This run uses the IHP SG13G2 PDK with a modified .lib file. The gates' delay, capacitance and power values were changed, so the results differ from those of the original IHP SG13G2. The other PDK files (.lef, .gds, wire RC) are unchanged.

## src/rtl/rr_moore_arbiter.sv

```systemverilog
// rr_moore_arbiter: N-channel round-robin arbiter with Moore grant outputs.
// Each grant is followed by one dead cycle for bus turnaround. If another
// channel is waiting, a grant is limited to MAX_HOLD cycles.
// Optional macro ARB_LOCK_EN adds the lock input. While the owner holds
// lock=1, its grant does not expire and its tenure counter is frozen.
// Ports:
//   clock      system clock, rising edge
//   reset_n    asynchronous active-low reset
//   req        per-channel level request, held until done
//   lock       (ARB_LOCK_EN only) suppress expiry while in GRANT
//   gnt        one-hot grant, all-zero when nobody owns
//   gnt_id     index of current owner, 0 when gnt_valid=0
//   gnt_valid  OR of gnt
//   expired    1-cycle pulse in a dead cycle caused by tenure expiry
module rr_moore_arbiter #(
   parameter int unsigned N        = 4,
   parameter int unsigned MAX_HOLD = 8,
   parameter int unsigned IDW      = $clog2(N)
) (
   input  logic           clock,
   input  logic           reset_n,
   input  logic [N-1:0]   req,
`ifdef ARB_LOCK_EN
   input  logic           lock,
`endif
   output logic [N-1:0]   gnt,
   output logic [IDW-1:0] gnt_id,
   output logic           gnt_valid,
   output logic           expired
);

   localparam int unsigned HCW = $clog2(MAX_HOLD + 1);

   typedef enum logic [1:0] {
      IDLE    = 2'd0,
      GRANT   = 2'd1,
      RELEASE = 2'd2
   } state_t;

   state_t         state, state_d;
   logic [IDW-1:0] owner, owner_d;
   logic [IDW-1:0] rr_ptr, rr_ptr_d;
   logic [HCW-1:0] hold_cnt, hold_cnt_d;
   logic           exp_flag, exp_flag_d;

   logic [IDW-1:0] winner;
   logic [IDW-1:0] owner_inc;
   logic [N-1:0]   own_mask;
   logic [N-1:0]   req_rot;
   logic [2*N-1:0] req_dbl;
   logic           any_req;
   logic           owner_req;
   logic           others;
   logic           lock_act;

`ifdef ARB_LOCK_EN
   assign lock_act = lock;
`else
   assign lock_act = 1'b0;
`endif

   assign own_mask  = N'(1) << owner;
   assign owner_req = |(req & own_mask);
   assign others    = |(req & ~own_mask);
   assign owner_inc = (owner == IDW'(N - 1)) ? '0 : owner + IDW'(1);

   // Rotate req so that bit 0 is the channel at rr_ptr, then pick the first set bit.
   always_comb begin
      int unsigned sum;
      sum     = 0;
      req_dbl = {req, req} >> rr_ptr;
      req_rot = req_dbl[N-1:0];
      winner  = '0;
      any_req = 1'b0;
      for (int unsigned i = 0; i < N; i++) begin
         if (!any_req && ((req_rot >> i) & N'(1)) != '0) begin
            any_req = 1'b1;
            sum     = 32'(rr_ptr) + i;
            if (sum >= N) sum = sum - N;
            winner  = IDW'(sum);
         end
      end
   end

   // Next-state logic.
   always_comb begin
      state_d    = state;
      owner_d    = owner;
      rr_ptr_d   = rr_ptr;
      hold_cnt_d = hold_cnt;
      exp_flag_d = 1'b0;
      case (state)
         IDLE, RELEASE: begin
            if (any_req) begin
               state_d    = GRANT;
               owner_d    = winner;
               hold_cnt_d = '0;
            end else begin
               state_d = IDLE;
            end
         end
         GRANT: begin
            if (!owner_req) begin
               state_d  = RELEASE;
               rr_ptr_d = owner_inc;
            end else if (!lock_act && others && hold_cnt >= HCW'(MAX_HOLD - 1)) begin
               // >= rather than ==: a saturated counter must still expire
               // as soon as a competitor shows up.
               state_d    = RELEASE;
               exp_flag_d = 1'b1;
               rr_ptr_d   = owner_inc;
            end else if (!lock_act && hold_cnt != HCW'(MAX_HOLD)) begin
               hold_cnt_d = hold_cnt + HCW'(1);
            end
         end
         default: state_d = IDLE;
      endcase
   end

   // State registers.
   always_ff @(posedge clock or negedge reset_n) begin
      if (!reset_n) begin
         state    <= IDLE;
         owner    <= '0;
         rr_ptr   <= '0;
         hold_cnt <= '0;
         exp_flag <= 1'b0;
      end else begin
         state    <= state_d;
         owner    <= owner_d;
         rr_ptr   <= rr_ptr_d;
         hold_cnt <= hold_cnt_d;
         exp_flag <= exp_flag_d;
      end
   end

   // Registered Moore decode of the current state and owner.
   always_ff @(posedge clock or negedge reset_n) begin
      if (!reset_n) begin
         gnt       <= '0;
         gnt_id    <= '0;
         gnt_valid <= 1'b0;
         expired   <= 1'b0;
      end else begin
         gnt       <= (state == GRANT) ? own_mask : '0;
         gnt_id    <= (state == GRANT) ? owner : '0;
         gnt_valid <= (state == GRANT);
         expired   <= (state == RELEASE) && exp_flag;
      end
   end

endmodule

```

## config.mk

```make
export PLATFORM = ihp-sg13g2
export DESIGN_NAME = rr_moore_arbiter
export DESIGN_NICKNAME = d
export VERILOG_FILES = /design/src/rtl/rr_moore_arbiter.sv
export SDC_FILE = /design/constraint.sdc
export NUM_CORES = 1
export LEC_CHECK = 0
export BUFFER_PORTS_ARGS = -buffer_cell sg13g2_buf_2
export CELL_PAD_IN_SITES_DETAIL_PLACEMENT = 1
export CELL_PAD_IN_SITES_GLOBAL_PLACEMENT = 1
export CORE_MARGIN = 25
export CORE_UTILIZATION = 41
export CTS_BUF_LIST = sg13g2_buf_8
export DETAILED_ROUTE_END_ITERATION = 8
export GPL_TIMING_DRIVEN = 0
export LIB_FILES = /design/modified/sg13g2_stdcell_typ_1p20V_25C.lib
export PLACE_DENSITY = 0.85
export SYNTH_ARGS = -nofsm -noshare
export SYNTH_HDL_FRONTEND = slang
export SYNTH_SLANG_ARGS = --single-unit
```

## constraint.sdc

```tcl
create_clock -name clock -period 1.5 [get_ports clock]
set_clock_uncertainty 0.05 [all_clocks]
set_input_delay 0.3 -clock clock [delete_from_list [all_inputs] [get_ports clock]]
set_output_delay 0.3 -clock clock [all_outputs]
set_load 0.05 [all_outputs]
```

## ihp-sg13g2_excerpts/config.mk

```make
# Excerpt of ihp-sg13g2/config.mk
# The design's config.mk overrides what is set with ?=.
export DONT_USE_CELLS += \
sg13g2_lgcp_1 \
sg13g2_sighold \
sg13g2_slgcp_1 \
sg13g2_dfrbp_2
export MIN_ROUTING_LAYER    ?= Metal2
export MAX_ROUTING_LAYER    ?= Metal5
```

## ihp-sg13g2_excerpts/tech.lef

```lef
# Excerpt of ihp-sg13g2/lef/sg13g2_tech.lef
LAYER Metal2
  TYPE ROUTING ;
  DIRECTION VERTICAL ;
  PITCH 0.48 ;
  WIDTH 0.20 ;
END Metal2
LAYER Metal3
  TYPE ROUTING ;
  DIRECTION HORIZONTAL ;
  PITCH 0.42 ;
  WIDTH 0.20 ;
END Metal3
LAYER Metal4
  TYPE ROUTING ;
  DIRECTION VERTICAL ;
  PITCH 0.48 ;
  WIDTH 0.20 ;
END Metal4
LAYER Metal5
  TYPE ROUTING ;
  DIRECTION HORIZONTAL ;
  PITCH 0.42 ;
  WIDTH 0.20 ;
END Metal5
# Excerpt of ihp-sg13g2/lef/sg13g2_stdcell.lef
SITE CoreSite
  CLASS CORE ;
  SIZE 0.48 BY 3.78 ;
END CoreSite
```

## ihp-sg13g2_excerpts/setRC.tcl

```tcl
# Excerpt of ihp-sg13g2/setRC.tcl
# Resistance in kohm and capacitance in pF, per um of wire. Final timing uses extracted values instead.
set_layer_rc -layer Metal2 -resistance 2.53519E-03 -capacitance 1.69121E-04
set_layer_rc -layer Metal3 -resistance 1.54329E-03 -capacitance 1.82832E-04
set_layer_rc -layer Metal4 -resistance 6.31424E-04 -capacitance 1.66454E-04
set_layer_rc -layer Metal5 -resistance 6.84051E-04 -capacitance 8.57431E-05
set_wire_rc -signal -resistance 2.07259E-03 -capacitance 1.73072E-04
set_wire_rc -clock -resistance 2.48603E-03 -capacitance 1.44812E-04
```

## ihp-sg13g2_excerpts/modified/cells.lib

```liberty
/* modified .lib: these are not the original PDK's values */
/* An excerpt, not the whole library; the values are the modified ones that the flow read. Cells:
   for some kinds of gate, the type with the most total area after synthesis. It also covers part of
   the worst setup path after layout. Some of that path's arcs have their delay table, with only the
   index points near the path's slews and loads. Where several tables fit an arc's edges, the
   slowest sets its delay; tables that set no delay on this path are left out. Further tables are
   examples, with their first few index points only. Other cells, attributes and tables are omitted.
   */
/* /design/modified/sg13g2_stdcell_typ_1p20V_25C.lib (modified) */
library (sg13g2_stdcell_typ_1p20V_25C) {
  delay_model : table_lookup;
  capacitive_load_unit (1,pf);
  leakage_power_unit : "1pW";
  time_unit : "1ns";
  voltage_unit : "1V";
  nom_voltage : 1.2;
  power_lut_template (POWER_7x7ds1) {
    variable_1 : input_transition_time;
    variable_2 : total_output_net_capacitance;
  }
  lu_table_template (TIMING_DELAY_7x7ds1) {
    variable_1 : input_net_transition;
    variable_2 : total_output_net_capacitance;
  }
  power_lut_template (passive_POWER_7x1ds1) {
    variable_1 : input_transition_time;
  }
  cell (sg13g2_a221oi_1) {
    area : 14.5152;
    cell_leakage_power : 91.5565;
    pin (Y) {
      direction : "output";
      function : "!((A1*A2)+(B1*B2)+C1)";
      max_capacitance : 0.3;
      timing () {
        related_pin : "B2";
        timing_sense : negative_unate;
        timing_type : combinational;
        when : "(A1 * !A2 * B1 * !C1)";
        cell_rise (TIMING_DELAY_7x7ds1) {
          index_1 ("0.0186, 0.0966, 0.174");
          index_2 ("0.001, 0.0234, 0.039");
          values ( \
            "0.0880155, 0.251658, 0.364205", \
            "0.111739, 0.276824, 0.389644", \
            "0.129141, 0.29876, 0.411717" \
          );
        }
      }
    }
    pin (A1) {
      direction : "input";
      capacitance : 0.00272923;
      rise_capacitance : 0.00270595;
      fall_capacitance : 0.0027525;
    }
    pin (A2) {
      direction : "input";
      capacitance : 0.00276227;
      rise_capacitance : 0.0028067;
      fall_capacitance : 0.00271785;
    }
    pin (B1) {
      direction : "input";
      capacitance : 0.00269057;
      rise_capacitance : 0.00268291;
      fall_capacitance : 0.00269822;
    }
    pin (B2) {
      direction : "input";
      capacitance : 0.00277894;
      rise_capacitance : 0.00283843;
      fall_capacitance : 0.00271946;
    }
    pin (C1) {
      direction : "input";
      capacitance : 0.00262743;
      rise_capacitance : 0.0026987;
      fall_capacitance : 0.00255616;
    }
  }
  cell (sg13g2_and3_1) {
    area : 12.7008;
    cell_leakage_power : 76.2642;
    pin (X) {
      direction : "output";
      function : "(A*B*C)";
      max_capacitance : 0.3;
      timing () {
        related_pin : "A";
        timing_sense : positive_unate;
        timing_type : combinational;
        cell_rise (TIMING_DELAY_7x7ds1) {
          index_1 ("0.0186, 0.0966, 0.174");
          index_2 ("0.001, 0.0234, 0.039");
          values ( \
            "0.0836074, 0.153922, 0.194808", \
            "0.113181, 0.183971, 0.225124", \
            "0.13471, 0.206927, 0.248101" \
          );
        }
      }
    }
    pin (A) {
      direction : "input";
      capacitance : 0.00187643;
      rise_capacitance : 0.00187116;
      fall_capacitance : 0.00188169;
    }
    pin (B) {
      direction : "input";
      capacitance : 0.00186066;
      rise_capacitance : 0.00189183;
      fall_capacitance : 0.00182949;
    }
    pin (C) {
      direction : "input";
      capacitance : 0.00186664;
      rise_capacitance : 0.00190669;
      fall_capacitance : 0.00182658;
    }
  }
  cell (sg13g2_buf_16) {
    area : 45.36;
    cell_leakage_power : 581.864;
    pin (X) {
      direction : "output";
      function : "A";
      max_capacitance : 4.8;
      timing () {
        related_pin : "A";
        timing_sense : positive_unate;
        timing_type : combinational;
        cell_rise (TIMING_DELAY_7x7ds1) {
          index_1 ("0.0186, 0.0966");
          index_2 ("0.001, 0.3744");
          values ( \
            "0.0805962, 0.187116", \
            "0.134798, 0.243037" \
          );
        }
      }
    }
    pin (A) {
      direction : "input";
      capacitance : 0.0134694;
      rise_capacitance : 0.0136953;
      fall_capacitance : 0.0132436;
    }
  }
  cell (sg13g2_dfrbpq_1) {
    area : 48.9888;
    cell_leakage_power : 372.677;
    pin (Q) {
      direction : "output";
      function : "IQ";
      max_capacitance : 0.3;
    }
    pin (CLK) {
      direction : "input";
      capacitance : 0.00218805;
      rise_capacitance : 0.00234579;
      fall_capacitance : 0.00200402;
      internal_power () {
        rise_power (passive_POWER_7x1ds1) {
          index_1 ("0.0186, 0.0966");
          values ( \
            "0.0144713, 0.0139653" \
          );
        }
      }
    }
    pin (D) {
      direction : "input";
      capacitance : 0.0011215;
      rise_capacitance : 0.00111353;
      fall_capacitance : 0.00112948;
    }
    pin (RESET_B) {
      direction : "input";
      capacitance : 0.00401846;
      rise_capacitance : 0.00402631;
      fall_capacitance : 0.00401192;
    }
    ff (IQ,IQN) {
      clear : "RESET_B'";
      clocked_on : "CLK";
      next_state : "D";
    }
  }
  cell (sg13g2_dfrbpq_2) {
    area : 50.8032;
    pin (Q) {
      direction : "output";
      function : "IQ";
      max_capacitance : 0.6;
      timing () {
        related_pin : "CLK";
        timing_sense : non_unate;
        timing_type : rising_edge;
        cell_rise (TIMING_DELAY_7x7ds1) {
          index_1 ("0.0186, 0.0966");
          index_2 ("0.001, 0.0468");
          values ( \
            "0.172503, 0.246422", \
            "0.211179, 0.285089" \
          );
        }
      }
    }
    pin (CLK) {
      direction : "input";
      capacitance : 0.00219546;
      rise_capacitance : 0.00235347;
      fall_capacitance : 0.00201111;
    }
    pin (D) {
      direction : "input";
      capacitance : 0.00112439;
      rise_capacitance : 0.00111653;
      fall_capacitance : 0.00113226;
    }
    pin (RESET_B) {
      direction : "input";
      capacitance : 0.00405327;
      rise_capacitance : 0.00406145;
      fall_capacitance : 0.00404645;
    }
    ff (IQ,IQN) {
      clear : "RESET_B'";
      clocked_on : "CLK";
      next_state : "D";
    }
  }
  cell (sg13g2_inv_1) {
    area : 5.4432;
    cell_leakage_power : 33.3917;
    pin (Y) {
      direction : "output";
      function : "!(A)";
      max_capacitance : 0.3;
      timing () {
        related_pin : "A";
        timing_sense : negative_unate;
        timing_type : combinational;
        cell_rise (TIMING_DELAY_7x7ds1) {
          index_1 ("0.0186, 0.0966, 0.174");
          index_2 ("0.001, 0.0234, 0.039");
          values ( \
            "0.0246776, 0.101876, 0.153764", \
            "0.0478001, 0.152855, 0.20681", \
            "0.0593512, 0.193236, 0.253484" \
          );
        }
      }
      internal_power () {
        related_pin : "A";
        rise_power (POWER_7x7ds1) {
          index_1 ("0.0186, 0.0966, 0.174");
          index_2 ("0.001, 0.0234");
          values ( \
            "0.00150319, 0.001933", \
            "0.00150274, 0.00169374", \
            "0.00168439, 0.0016386" \
          );
        }
      }
    }
    pin (A) {
      direction : "input";
      capacitance : 0.0031542;
      rise_capacitance : 0.00321112;
      fall_capacitance : 0.00309728;
    }
  }
  cell (sg13g2_mux2_1) {
    area : 18.144;
    cell_leakage_power : 197.071;
    pin (X) {
      direction : "output";
      function : "(!S*A0)+(S*A1)";
      max_capacitance : 0.3;
      timing () {
        related_pin : "S";
        timing_sense : negative_unate;
        timing_type : combinational;
        when : "(A0 * !A1)";
        cell_fall (TIMING_DELAY_7x7ds1) {
          index_1 ("0.0186, 0.0966, 0.174");
          index_2 ("0.001, 0.0234");
          values ( \
            "0.120588, 0.178075", \
            "0.149633, 0.207057", \
            "0.168141, 0.225463" \
          );
        }
      }
    }
    pin (A0) {
      direction : "input";
      capacitance : 0.00214102;
      rise_capacitance : 0.00217372;
      fall_capacitance : 0.00210832;
    }
    pin (A1) {
      direction : "input";
      capacitance : 0.00222115;
      rise_capacitance : 0.00225371;
      fall_capacitance : 0.00218859;
    }
    pin (S) {
      direction : "input";
      capacitance : 0.00388874;
      rise_capacitance : 0.00392437;
      fall_capacitance : 0.0038531;
    }
  }
  cell (sg13g2_nand2_1) {
    area : 7.2576;
    cell_leakage_power : 38.9979;
    pin (Y) {
      direction : "output";
      function : "!(A*B)";
      max_capacitance : 0.3;
    }
    pin (A) {
      direction : "input";
      capacitance : 0.00253962;
      rise_capacitance : 0.00257632;
      fall_capacitance : 0.00250291;
    }
    pin (B) {
      direction : "input";
      capacitance : 0.00262075;
      rise_capacitance : 0.00272451;
      fall_capacitance : 0.00251698;
    }
  }
  cell (sg13g2_nand3b_1) {
    area : 12.7008;
    pin (Y) {
      direction : "output";
      function : "!(!A_N*B*C)";
      max_capacitance : 0.3;
      timing () {
        related_pin : "B";
        timing_sense : negative_unate;
        timing_type : combinational;
        cell_fall (TIMING_DELAY_7x7ds1) {
          index_1 ("0.0186, 0.0966");
          index_2 ("0.001, 0.0234, 0.039");
          values ( \
            "0.0747879, 0.255919, 0.380041", \
            "0.107767, 0.300499, 0.425237" \
          );
        }
      }
    }
    pin (A_N) {
      direction : "input";
      capacitance : 0.00195585;
      rise_capacitance : 0.00198222;
      fall_capacitance : 0.00192948;
    }
    pin (B) {
      direction : "input";
      capacitance : 0.00261632;
      rise_capacitance : 0.00270934;
      fall_capacitance : 0.00252329;
    }
    pin (C) {
      direction : "input";
      capacitance : 0.00263106;
      rise_capacitance : 0.00273781;
      fall_capacitance : 0.00252431;
    }
  }
  cell (sg13g2_nor3_1) {
    area : 9.072;
    cell_leakage_power : 55.1488;
    pin (Y) {
      direction : "output";
      function : "!(A+B+C)";
      max_capacitance : 0.3;
      timing () {
        related_pin : "A";
        timing_sense : negative_unate;
        timing_type : combinational;
        cell_rise (TIMING_DELAY_7x7ds1) {
          index_1 ("0.0186, 0.0966, 0.174");
          index_2 ("0.001, 0.0234, 0.039");
          values ( \
            "0.0683223, 0.245286, 0.366806", \
            "0.0910826, 0.269656, 0.391557", \
            "0.104905, 0.288968, 0.41106" \
          );
        }
      }
    }
    pin (A) {
      direction : "input";
      capacitance : 0.0027701;
      rise_capacitance : 0.00273252;
      fall_capacitance : 0.00280767;
    }
    pin (B) {
      direction : "input";
      capacitance : 0.00278048;
      rise_capacitance : 0.00277164;
      fall_capacitance : 0.00278933;
    }
    pin (C) {
      direction : "input";
      capacitance : 0.00266686;
      rise_capacitance : 0.00273809;
      fall_capacitance : 0.00259563;
    }
  }
  cell (sg13g2_o21ai_1) {
    area : 9.072;
    cell_leakage_power : 72.1848;
    pin (Y) {
      direction : "output";
      function : "!((A1+A2)*B1)";
      max_capacitance : 0.3;
      timing () {
        related_pin : "A1";
        timing_sense : negative_unate;
        timing_type : combinational;
        cell_rise (TIMING_DELAY_7x7ds1) {
          index_1 ("0.0186, 0.0966");
          index_2 ("0.001, 0.0234, 0.039");
          values ( \
            "0.062831, 0.210209, 0.311125", \
            "0.0896274, 0.24067, 0.341852" \
          );
        }
      }
      internal_power () {
        related_pin : "B1";
        rise_power (POWER_7x7ds1) {
          index_1 ("0.0186, 0.0966");
          index_2 ("0.001, 0.0234, 0.039");
          values ( \
            "0.00189875, 0.00247455, 0.002466", \
            "0.0017268, 0.00220992, 0.00225361" \
          );
        }
      }
    }
    pin (A1) {
      direction : "input";
      capacitance : 0.00259609;
      rise_capacitance : 0.00266742;
      fall_capacitance : 0.00252477;
    }
    pin (A2) {
      direction : "input";
      capacitance : 0.00257226;
      rise_capacitance : 0.00271621;
      fall_capacitance : 0.00242832;
    }
    pin (B1) {
      direction : "input";
      capacitance : 0.00247142;
      rise_capacitance : 0.00254071;
      fall_capacitance : 0.00240212;
    }
  }
  cell (sg13g2_or4_1) {
    area : 14.5152;
    cell_leakage_power : 98.0461;
    pin (X) {
      direction : "output";
      function : "(A+B+C+D)";
      max_capacitance : 0.3;
      timing () {
        related_pin : "D";
        timing_sense : positive_unate;
        timing_type : combinational;
        cell_fall (TIMING_DELAY_7x7ds1) {
          index_1 ("0.0186, 0.0966, 0.174");
          index_2 ("0.001, 0.0234");
          values ( \
            "0.201225, 0.325238", \
            "0.238204, 0.362722", \
            "0.272484, 0.397573" \
          );
        }
      }
    }
    pin (A) {
      direction : "input";
      capacitance : 0.00253609;
      rise_capacitance : 0.002549;
      fall_capacitance : 0.00252319;
    }
    pin (B) {
      direction : "input";
      capacitance : 0.00244721;
      rise_capacitance : 0.00248161;
      fall_capacitance : 0.00241282;
    }
    pin (C) {
      direction : "input";
      capacitance : 0.0024151;
      rise_capacitance : 0.00246506;
      fall_capacitance : 0.00236515;
    }
    pin (D) {
      direction : "input";
      capacitance : 0.00233464;
      rise_capacitance : 0.00243684;
      fall_capacitance : 0.00223245;
    }
  }
  cell (sg13g2_xor2_1) {
    area : 14.5152;
    cell_leakage_power : 120.131;
    pin (X) {
      direction : "output";
      function : "(A^B)";
      max_capacitance : 0.3;
      timing () {
        related_pin : "A";
        timing_sense : non_unate;
        timing_type : combinational;
        cell_rise (TIMING_DELAY_7x7ds1) {
          index_1 ("0.0186, 0.0966");
          index_2 ("0.001, 0.0234");
          values ( \
            "0.0657733, 0.213547", \
            "0.0978204, 0.250619" \
          );
        }
      }
    }
    pin (A) {
      direction : "input";
      capacitance : 0.00540055;
      rise_capacitance : 0.00546483;
      fall_capacitance : 0.00533627;
    }
    pin (B) {
      direction : "input";
      capacitance : 0.00482747;
      rise_capacitance : 0.00490376;
      fall_capacitance : 0.00475118;
    }
  }
}
```

Results with the modified .lib:
* The excerpt's cells in the synthesized netlist
** Cells by type
- dfrbpq_1 :: number 19, total area 930.8 µm²
- o21ai_1 :: number 7, total area 63.5 µm²
- inv_1 :: number 10, total area 54.4 µm²
- mux2_1 :: number 3, total area 54.4 µm²
- nor3_1 :: number 6, total area 54.4 µm²
- buf_16 :: number 1, total area 45.4 µm²
- a221oi_1 :: number 3, total area 43.5 µm²
- nand2_1 :: number 4, total area 29.0 µm²
- and3_1 :: number 2, total area 25.4 µm²
- or4_1 :: number 1, total area 14.5 µm²
- xor2_1 :: number 1, total area 14.5 µm²
- nand3b_1 :: number 1, total area 12.7 µm²
- other types (17) :: number 31, total area 359.2 µm²
- all cells :: number 89, total area 1701.8 µm²

* Cell delays on the worst setup path of the routed design
With extracted wires. A load is pins plus wire; the timer also models wire resistance, so a delay can differ from the table's value at that load.
** Start of the path
- Kind :: register to register
- Clock arrival at the launching flip-flop :: 0.1987 ns
** Arc by arc
- dfrbpq_2 :: pins CLK to Q, transitions rise to rise, input wire delay 0.0000 ns, input transition 0.0357 ns, load 0.0239 pF, arc delay 0.2177 ns, output arrival 0.4164 ns
- buf_16 :: pins A to X, transitions rise to rise, input wire delay 0.0003 ns, input transition 0.0619 ns, load 0.0436 pF, arc delay 0.1227 ns, output arrival 0.5394 ns
- mux2_1 :: pins S to X, transitions rise to fall, input wire delay 0.0011 ns, input transition 0.0378 ns, load 0.0027 pF, arc delay 0.1322 ns, output arrival 0.6727 ns
- or4_1 :: pins D to X, transitions fall to fall, input wire delay 0.0000 ns, input transition 0.0307 ns, load 0.0032 pF, arc delay 0.2189 ns, output arrival 0.8917 ns
- nand3_1 :: pins B to Y, transitions fall to rise, input wire delay 0.0000 ns, input transition 0.0602 ns, load 0.0083 pF, arc delay 0.0898 ns, output arrival 0.9815 ns
- buf_8 :: pins A to X, transitions rise to rise, input wire delay 0.0001 ns, input transition 0.0813 ns, load 0.0278 pF, arc delay 0.1394 ns, output arrival 1.1210 ns
- nand3b_1 :: pins B to Y, transitions rise to fall, input wire delay 0.0006 ns, input transition 0.0423 ns, load 0.0042 pF, arc delay 0.1116 ns, output arrival 1.2331 ns
- a221oi_1 :: pins B2 to Y, transitions fall to rise, input wire delay 0.0000 ns, input transition 0.0850 ns, load 0.0035 pF, arc delay 0.1268 ns, output arrival 1.3599 ns
** At the end point
- Arrival time :: 1.3599 ns
- Data required time :: 1.5101 ns
- Path slack :: 0.1502 ns

Results with the modified .lib:
==> flow_results.xml <==
<?xml version="1.0" encoding="UTF-8"?>
<metrics>
  <group name="outcome">
    <metric name="status" unit="">finished, final reports clean</metric>
  </group>
  <group name="synthesis">
    <metric name="yosysTopAreaCell" unit="">sg13g2_dfrbpq_1</metric>
    <metric name="synth_top_area_share" unit="%">54.7</metric>
    <metric name="seq_area_frac_synth" unit="%">54.7</metric>
    <metric name="yosys.area_share.simple" unit="%">18.8</metric>
    <metric name="synth_area" unit="sq um">1700</metric>
    <metric name="synth_xor_xnor_area_share" unit="%">0.853</metric>
    <metric name="netlist_instances" unit="">89</metric>
    <metric name="synth.avg_cell_area" unit="sq um">19.1</metric>
    <metric name="dominant_combinational_cell_family_by_area_after_synthesis" unit="">simple AND/OR/NAND/NOR gates</metric>
    <metric name="yosysUniqueCellTypes" unit="">29</metric>
    <metric name="syn-num-nets" unit="">95</metric>
    <metric name="yosys_reg_bits" unit="">19</metric>
    <metric name="synth.top_cells.by_area" unit="">sg13g2_dfrbpq_1 (55%), sg13g2_o21ai_1 (3.7%), sg13g2_inv_1 (3.2%)</metric>
    <metric name="yosysWarnings" unit="">1</metric>
    <metric name="yosys-mux-area-fraction" unit="%">6.61</metric>
    <metric name="compound_gate_portion_of_the_synthesized_area" unit="%">10.2</metric>
  </group>
  <group name="worst_setup_path">
    <metric name="critPathMaxStageDelay" unit="ns">0.22</metric>
    <metric name="cp_cell_sequence" unit="">buf_16 &gt; mux2_1 &gt; or4_1 &gt; nand3_1 &gt; buf_8 &gt; nand3b_1 &gt; a221oi_1</metric>
    <metric name="critical_path_class" unit="">register to register</metric>
    <metric name="kind_of_cell_with_the_highest_combined_delay_on_the_critical_path" unit="">simple AND/OR/NAND/NOR gates</metric>
    <metric name="startpoint" unit="">owner[0]$_DFFE_PN0P_</metric>
    <metric name="worst_r2r_path_depth" unit="">7</metric>
    <metric name="r2r_slack" unit="ns">0.15</metric>
    <metric name="critPathCaptureType" unit="">register</metric>
    <metric name="worstPathBufferInverterCount" unit="">2</metric>
    <metric name="timing.critical_path.fanout_max" unit="">8</metric>
    <metric name="critical_path.startpoint_type" unit="">register</metric>
    <metric name="worst_path_slowest_cell" unit="">sg13g2_dfrbpq_2</metric>
    <metric name="crit_cells" unit="">7</metric>
    <metric name="r2r_end" unit="">hold_cnt[3]$_DFFE_PN0P_</metric>
    <metric name="worst_r2r_startpoint" unit="">owner[0]$_DFFE_PN0P_</metric>
    <metric name="timing.critical_path.required" unit="ns">1.51</metric>
    <metric name="timing.critical_path.arrival" unit="ns">1.36</metric>
  </group>
  <group name="placement">
    <metric name="post-dp-hpwl" unit="um">2380</metric>
    <metric name="place_congestion" unit="">0.482</metric>
    <metric name="portBuffers" unit="">13</metric>
    <metric name="postPlaceCellArea" unit="sq um">1860</metric>
  </group>
  <group name="global_routing">
    <metric name="grt_antenna_before_repair" unit="">0</metric>
    <metric name="maximum_number_of_pins_on_one_net_before_global_route_repair" unit="">9</metric>
    <metric name="grt_overflow" unit="">0</metric>
    <metric name="number_of_global_route_vias_before_repair" unit="">801</metric>
    <metric name="grt_use_total" unit="%">3.59</metric>
    <metric name="grt_first_pass_wirelength" unit="um">5030</metric>
  </group>
  <group name="floorplanning">
    <metric name="nWellTaps" unit="">0</metric>
    <metric name="ioPinCount" unit="">14</metric>
    <metric name="die_h" unit="um">114</metric>
    <metric name="rows" unit="">16</metric>
    <metric name="die_area" unit="sq um">13100</metric>
    <metric name="die_width" unit="um">114</metric>
    <metric name="initial_core_utilization" unit="%">44.1</metric>
    <metric name="core" unit="sq um">3860</metric>
  </group>
  <group name="min_path">
    <metric name="hold_path.class" unit="">register to register</metric>
    <metric name="min_from" unit="">exp_flag$_DFF_PN0_</metric>
    <metric name="min_to" unit="">expired$_DFF_PN0_</metric>
    <metric name="hold_path_depth" unit="">1</metric>
  </group>
  <group name="power">
    <metric name="leakagePower" unit="nW">87.3</metric>
    <metric name="power_density_normalized_to_cell_area" unit="nW/um^2">1150</metric>
    <metric name="power" unit="mW">2.29</metric>
    <metric name="ir_drop" unit="mV">3.97</metric>
  </group>
  <group name="timing">
    <metric name="actual_slew_at_the_worst_max_slew_pin" unit="ns">0.303</metric>
    <metric name="timing.final.crit_period" unit="ns">1.35</metric>
    <metric name="grt_setup_unrepaired" unit="">no</metric>
    <metric name="final-hold-violation-count" unit="">0</metric>
    <metric name="final-max-slew-violation-count" unit="">0</metric>
    <metric name="fmaxAchievable" unit="GHz">0.741</metric>
    <metric name="drv_fanout" unit="">0</metric>
    <metric name="post_route_clock_period_utilization" unit="%">90.0</metric>
    <metric name="max_slew_margin" unit="%">87.9</metric>
    <metric name="report.final.setup_viol" unit="">0</metric>
    <metric name="worst_hold_slack" unit="ns">0.221</metric>
  </group>
  <group name="clock_tree">
    <metric name="clock_latency" unit="ns">0.20</metric>
    <metric name="clock_tree_from_tritoncts" unit="">built</metric>
    <metric name="clk_root_buffer_cell" unit="">sg13g2_buf_8</metric>
    <metric name="cts_hold_repair.buffers" unit="">0</metric>
    <metric name="htreeDepth" unit="">2</metric>
    <metric name="worst_setup_hold_path_clk_slew" unit="ns">0.04</metric>
    <metric name="max-clock-path-buffers" unit="">2</metric>
    <metric name="cts_inserted_buffers" unit="">5</metric>
    <metric name="cts.sink_count" unit="">19</metric>
  </group>
  <group name="cells_and_area">
    <metric name="area_delta_synth_final" unit="%">17.0</metric>
    <metric name="nets" unit="">121</metric>
    <metric name="post_route_cells_drive_above_1_share" unit="%">23.7</metric>
    <metric name="count_of_inserted_antenna_diode_cells" unit="">0</metric>
    <metric name="filler_cell_count" unit="">258</metric>
    <metric name="finish.utilization" unit="%">51.6</metric>
    <metric name="postLayoutCellArea" unit="sq um">1990</metric>
  </group>
  <group name="routing">
    <metric name="route.antenna.remaining_nets" unit="">0</metric>
    <metric name="routed-wl-metal3" unit="um">1370</metric>
    <metric name="drt-pass1-iter-count" unit="">4</metric>
    <metric name="routed_via_density" unit="">6.58</metric>
    <metric name="finalWirelength" unit="um">3110</metric>
    <metric name="wirelength_metal2" unit="um">1670</metric>
    <metric name="metal4WireLength" unit="um">39</metric>
    <metric name="drc_errors" unit="">0</metric>
    <metric name="route.vias.total" unit="">750</metric>
    <metric name="detail_route.iter0.violations" unit="">50</metric>
    <metric name="drt-wirelength-per-cell" unit="um">27.3</metric>
  </group>
  <group name="flow_run">
    <metric name="count_of_max_cap_constraint_violations" unit="">0</metric>
  </group>
</metrics>
[what timing repair did]
item | CTS | global route
resized for setup | 3 | 3
setup endpoints to repair | 7 | 1
pin swaps | 0 | 1
setup buffers | 1 | 1
[worst max-delay path by stage]
stage	to	slack [ns]
5_1_grt	hold_cnt[3]$_DFFE_PN0P_	0.03
2_1_floorplan	hold_cnt[3]$_DFFE_PN0P_	0.25
4_1_cts	hold_cnt[3]$_DFFE_PN0P_	0.05
3_5_place_dp	hold_cnt[3]$_DFFE_PN0P_	-0.13
3_3_place_gp	hold_cnt[3]$_DFFE_PN0P_	0.13
6_report	hold_cnt[3]$_DFFE_PN0P_	0.15
[report_power, final]
| part | internal (mW) | switching, mW | total [mW] |
|---|---|---|---|
| sequential | 1.23 | 0.0904 | 1.32 |
| clock | 0.236 | 0.108 | 0.344 |
| combinational | 0.289 | 0.344 | 0.633 |
| total | 1.75 | 0.542 | 2.29 |
[synth_stat cells]
master,count
sg13g2_a21o_1,1
sg13g2_a21oi_1,2
sg13g2_a21oi_2,1
sg13g2_a221oi_1,3
sg13g2_a22oi_1,2
sg13g2_and2_1,1
sg13g2_and3_1,2
sg13g2_and4_2,1
sg13g2_buf_16,1
sg13g2_buf_2,1
sg13g2_buf_8,1
sg13g2_dfrbpq_1,19
sg13g2_inv_1,10
sg13g2_inv_8,1
sg13g2_mux2_1,3
sg13g2_mux2_2,1
sg13g2_mux4_1,1
sg13g2_nand2_1,4
sg13g2_nand2b_1,3
sg13g2_nand3_1,3
sg13g2_nand3b_1,1
sg13g2_nand4_1,2
sg13g2_nor2_1,7
sg13g2_nor2b_1,1
sg13g2_nor3_1,6
sg13g2_nor4_1,2
sg13g2_o21ai_1,7
sg13g2_or4_1,1
sg13g2_xor2_1,1
[state kept, by name (all words and copies together), names as in the netlist]
signal	cells
gnt	4
state	2
gnt_valid	1
owner	2
expired	1
gnt_id	2
exp_flag	1
hold_cnt	4
rr_ptr	2
[cell usage in the layout (no fill, tap or decap), drive strengths merged]
cell,Yosys,final
inv,11,12
nor2,7,7
and3,2,2
a21o,1,1
buf,3,27
nor2b,1,1
a221oi,3,3
nand4,2,2
a21oi,3,3
a22oi,2,2
nand2,4,4
nand2b,3,3
and4,1,1
dfrbpq,19,19
mux4,1,1
mux2,4,4
nand3,3,3
xor2,1,1
nor4,2,2
o21ai,7,7
nand3b,1,1
or4,1,1
nor3,6,6
and2,1,1
[cell type report]
type	instances	area (sq um)	area share, %
plain buffers	2	32.7	1.64
clock buffers	5	118	5.93
clock inverters	1	5.44	0.273
inverters	11	74.4	3.74
multi-input cells	56	621	31.2
flip-flops and latches	19	933	46.9
repair buffers	20	207	10.4
[routing by layer]
layer / vias up / share of wire (%) / GRT usage [%]
Metal4: 3 / 1.3 / 0
Metal5: - / 0.61 / 0
Metal2: 354 / 54 / 9.53
Metal1: 382 / - / -
Metal3: 11 / 44 / 5.34
[metrics by stage]
| stage | cells | setup slack [ns] | TNS [ns] |
|---|---|---|---|
| floorplan | 89 | 0.250 | 0 |
| global placement | 102 | 0.134 | 0 |
| detailed placement | 107 | -0.130 | -0.511 |
| CTS | 114 | 0.0507 | 0 |
| global route | 114 | 0.0297 | 0 |
| finish | 114 | 0.150 | 0 |
[worst reg2reg max path: stages, from the launching register on]
cell             delay (ns)
sg13g2_dfrbpq_2        0.22
sg13g2_buf_16          0.12
sg13g2_mux2_1          0.13
sg13g2_or4_1           0.22
sg13g2_nand3_1         0.09
sg13g2_buf_8           0.14
sg13g2_nand3b_1        0.11
sg13g2_a221oi_1        0.13
[cell families after synthesis]
group	Yosys count
xor gates and xnor gates	1
DFF	19
muxes	5
AOI/OAI and AO/OA	16
buffers and inverters	14
and+or+nand+nor	34
Note: power is estimated with default switching activity, not from simulation.
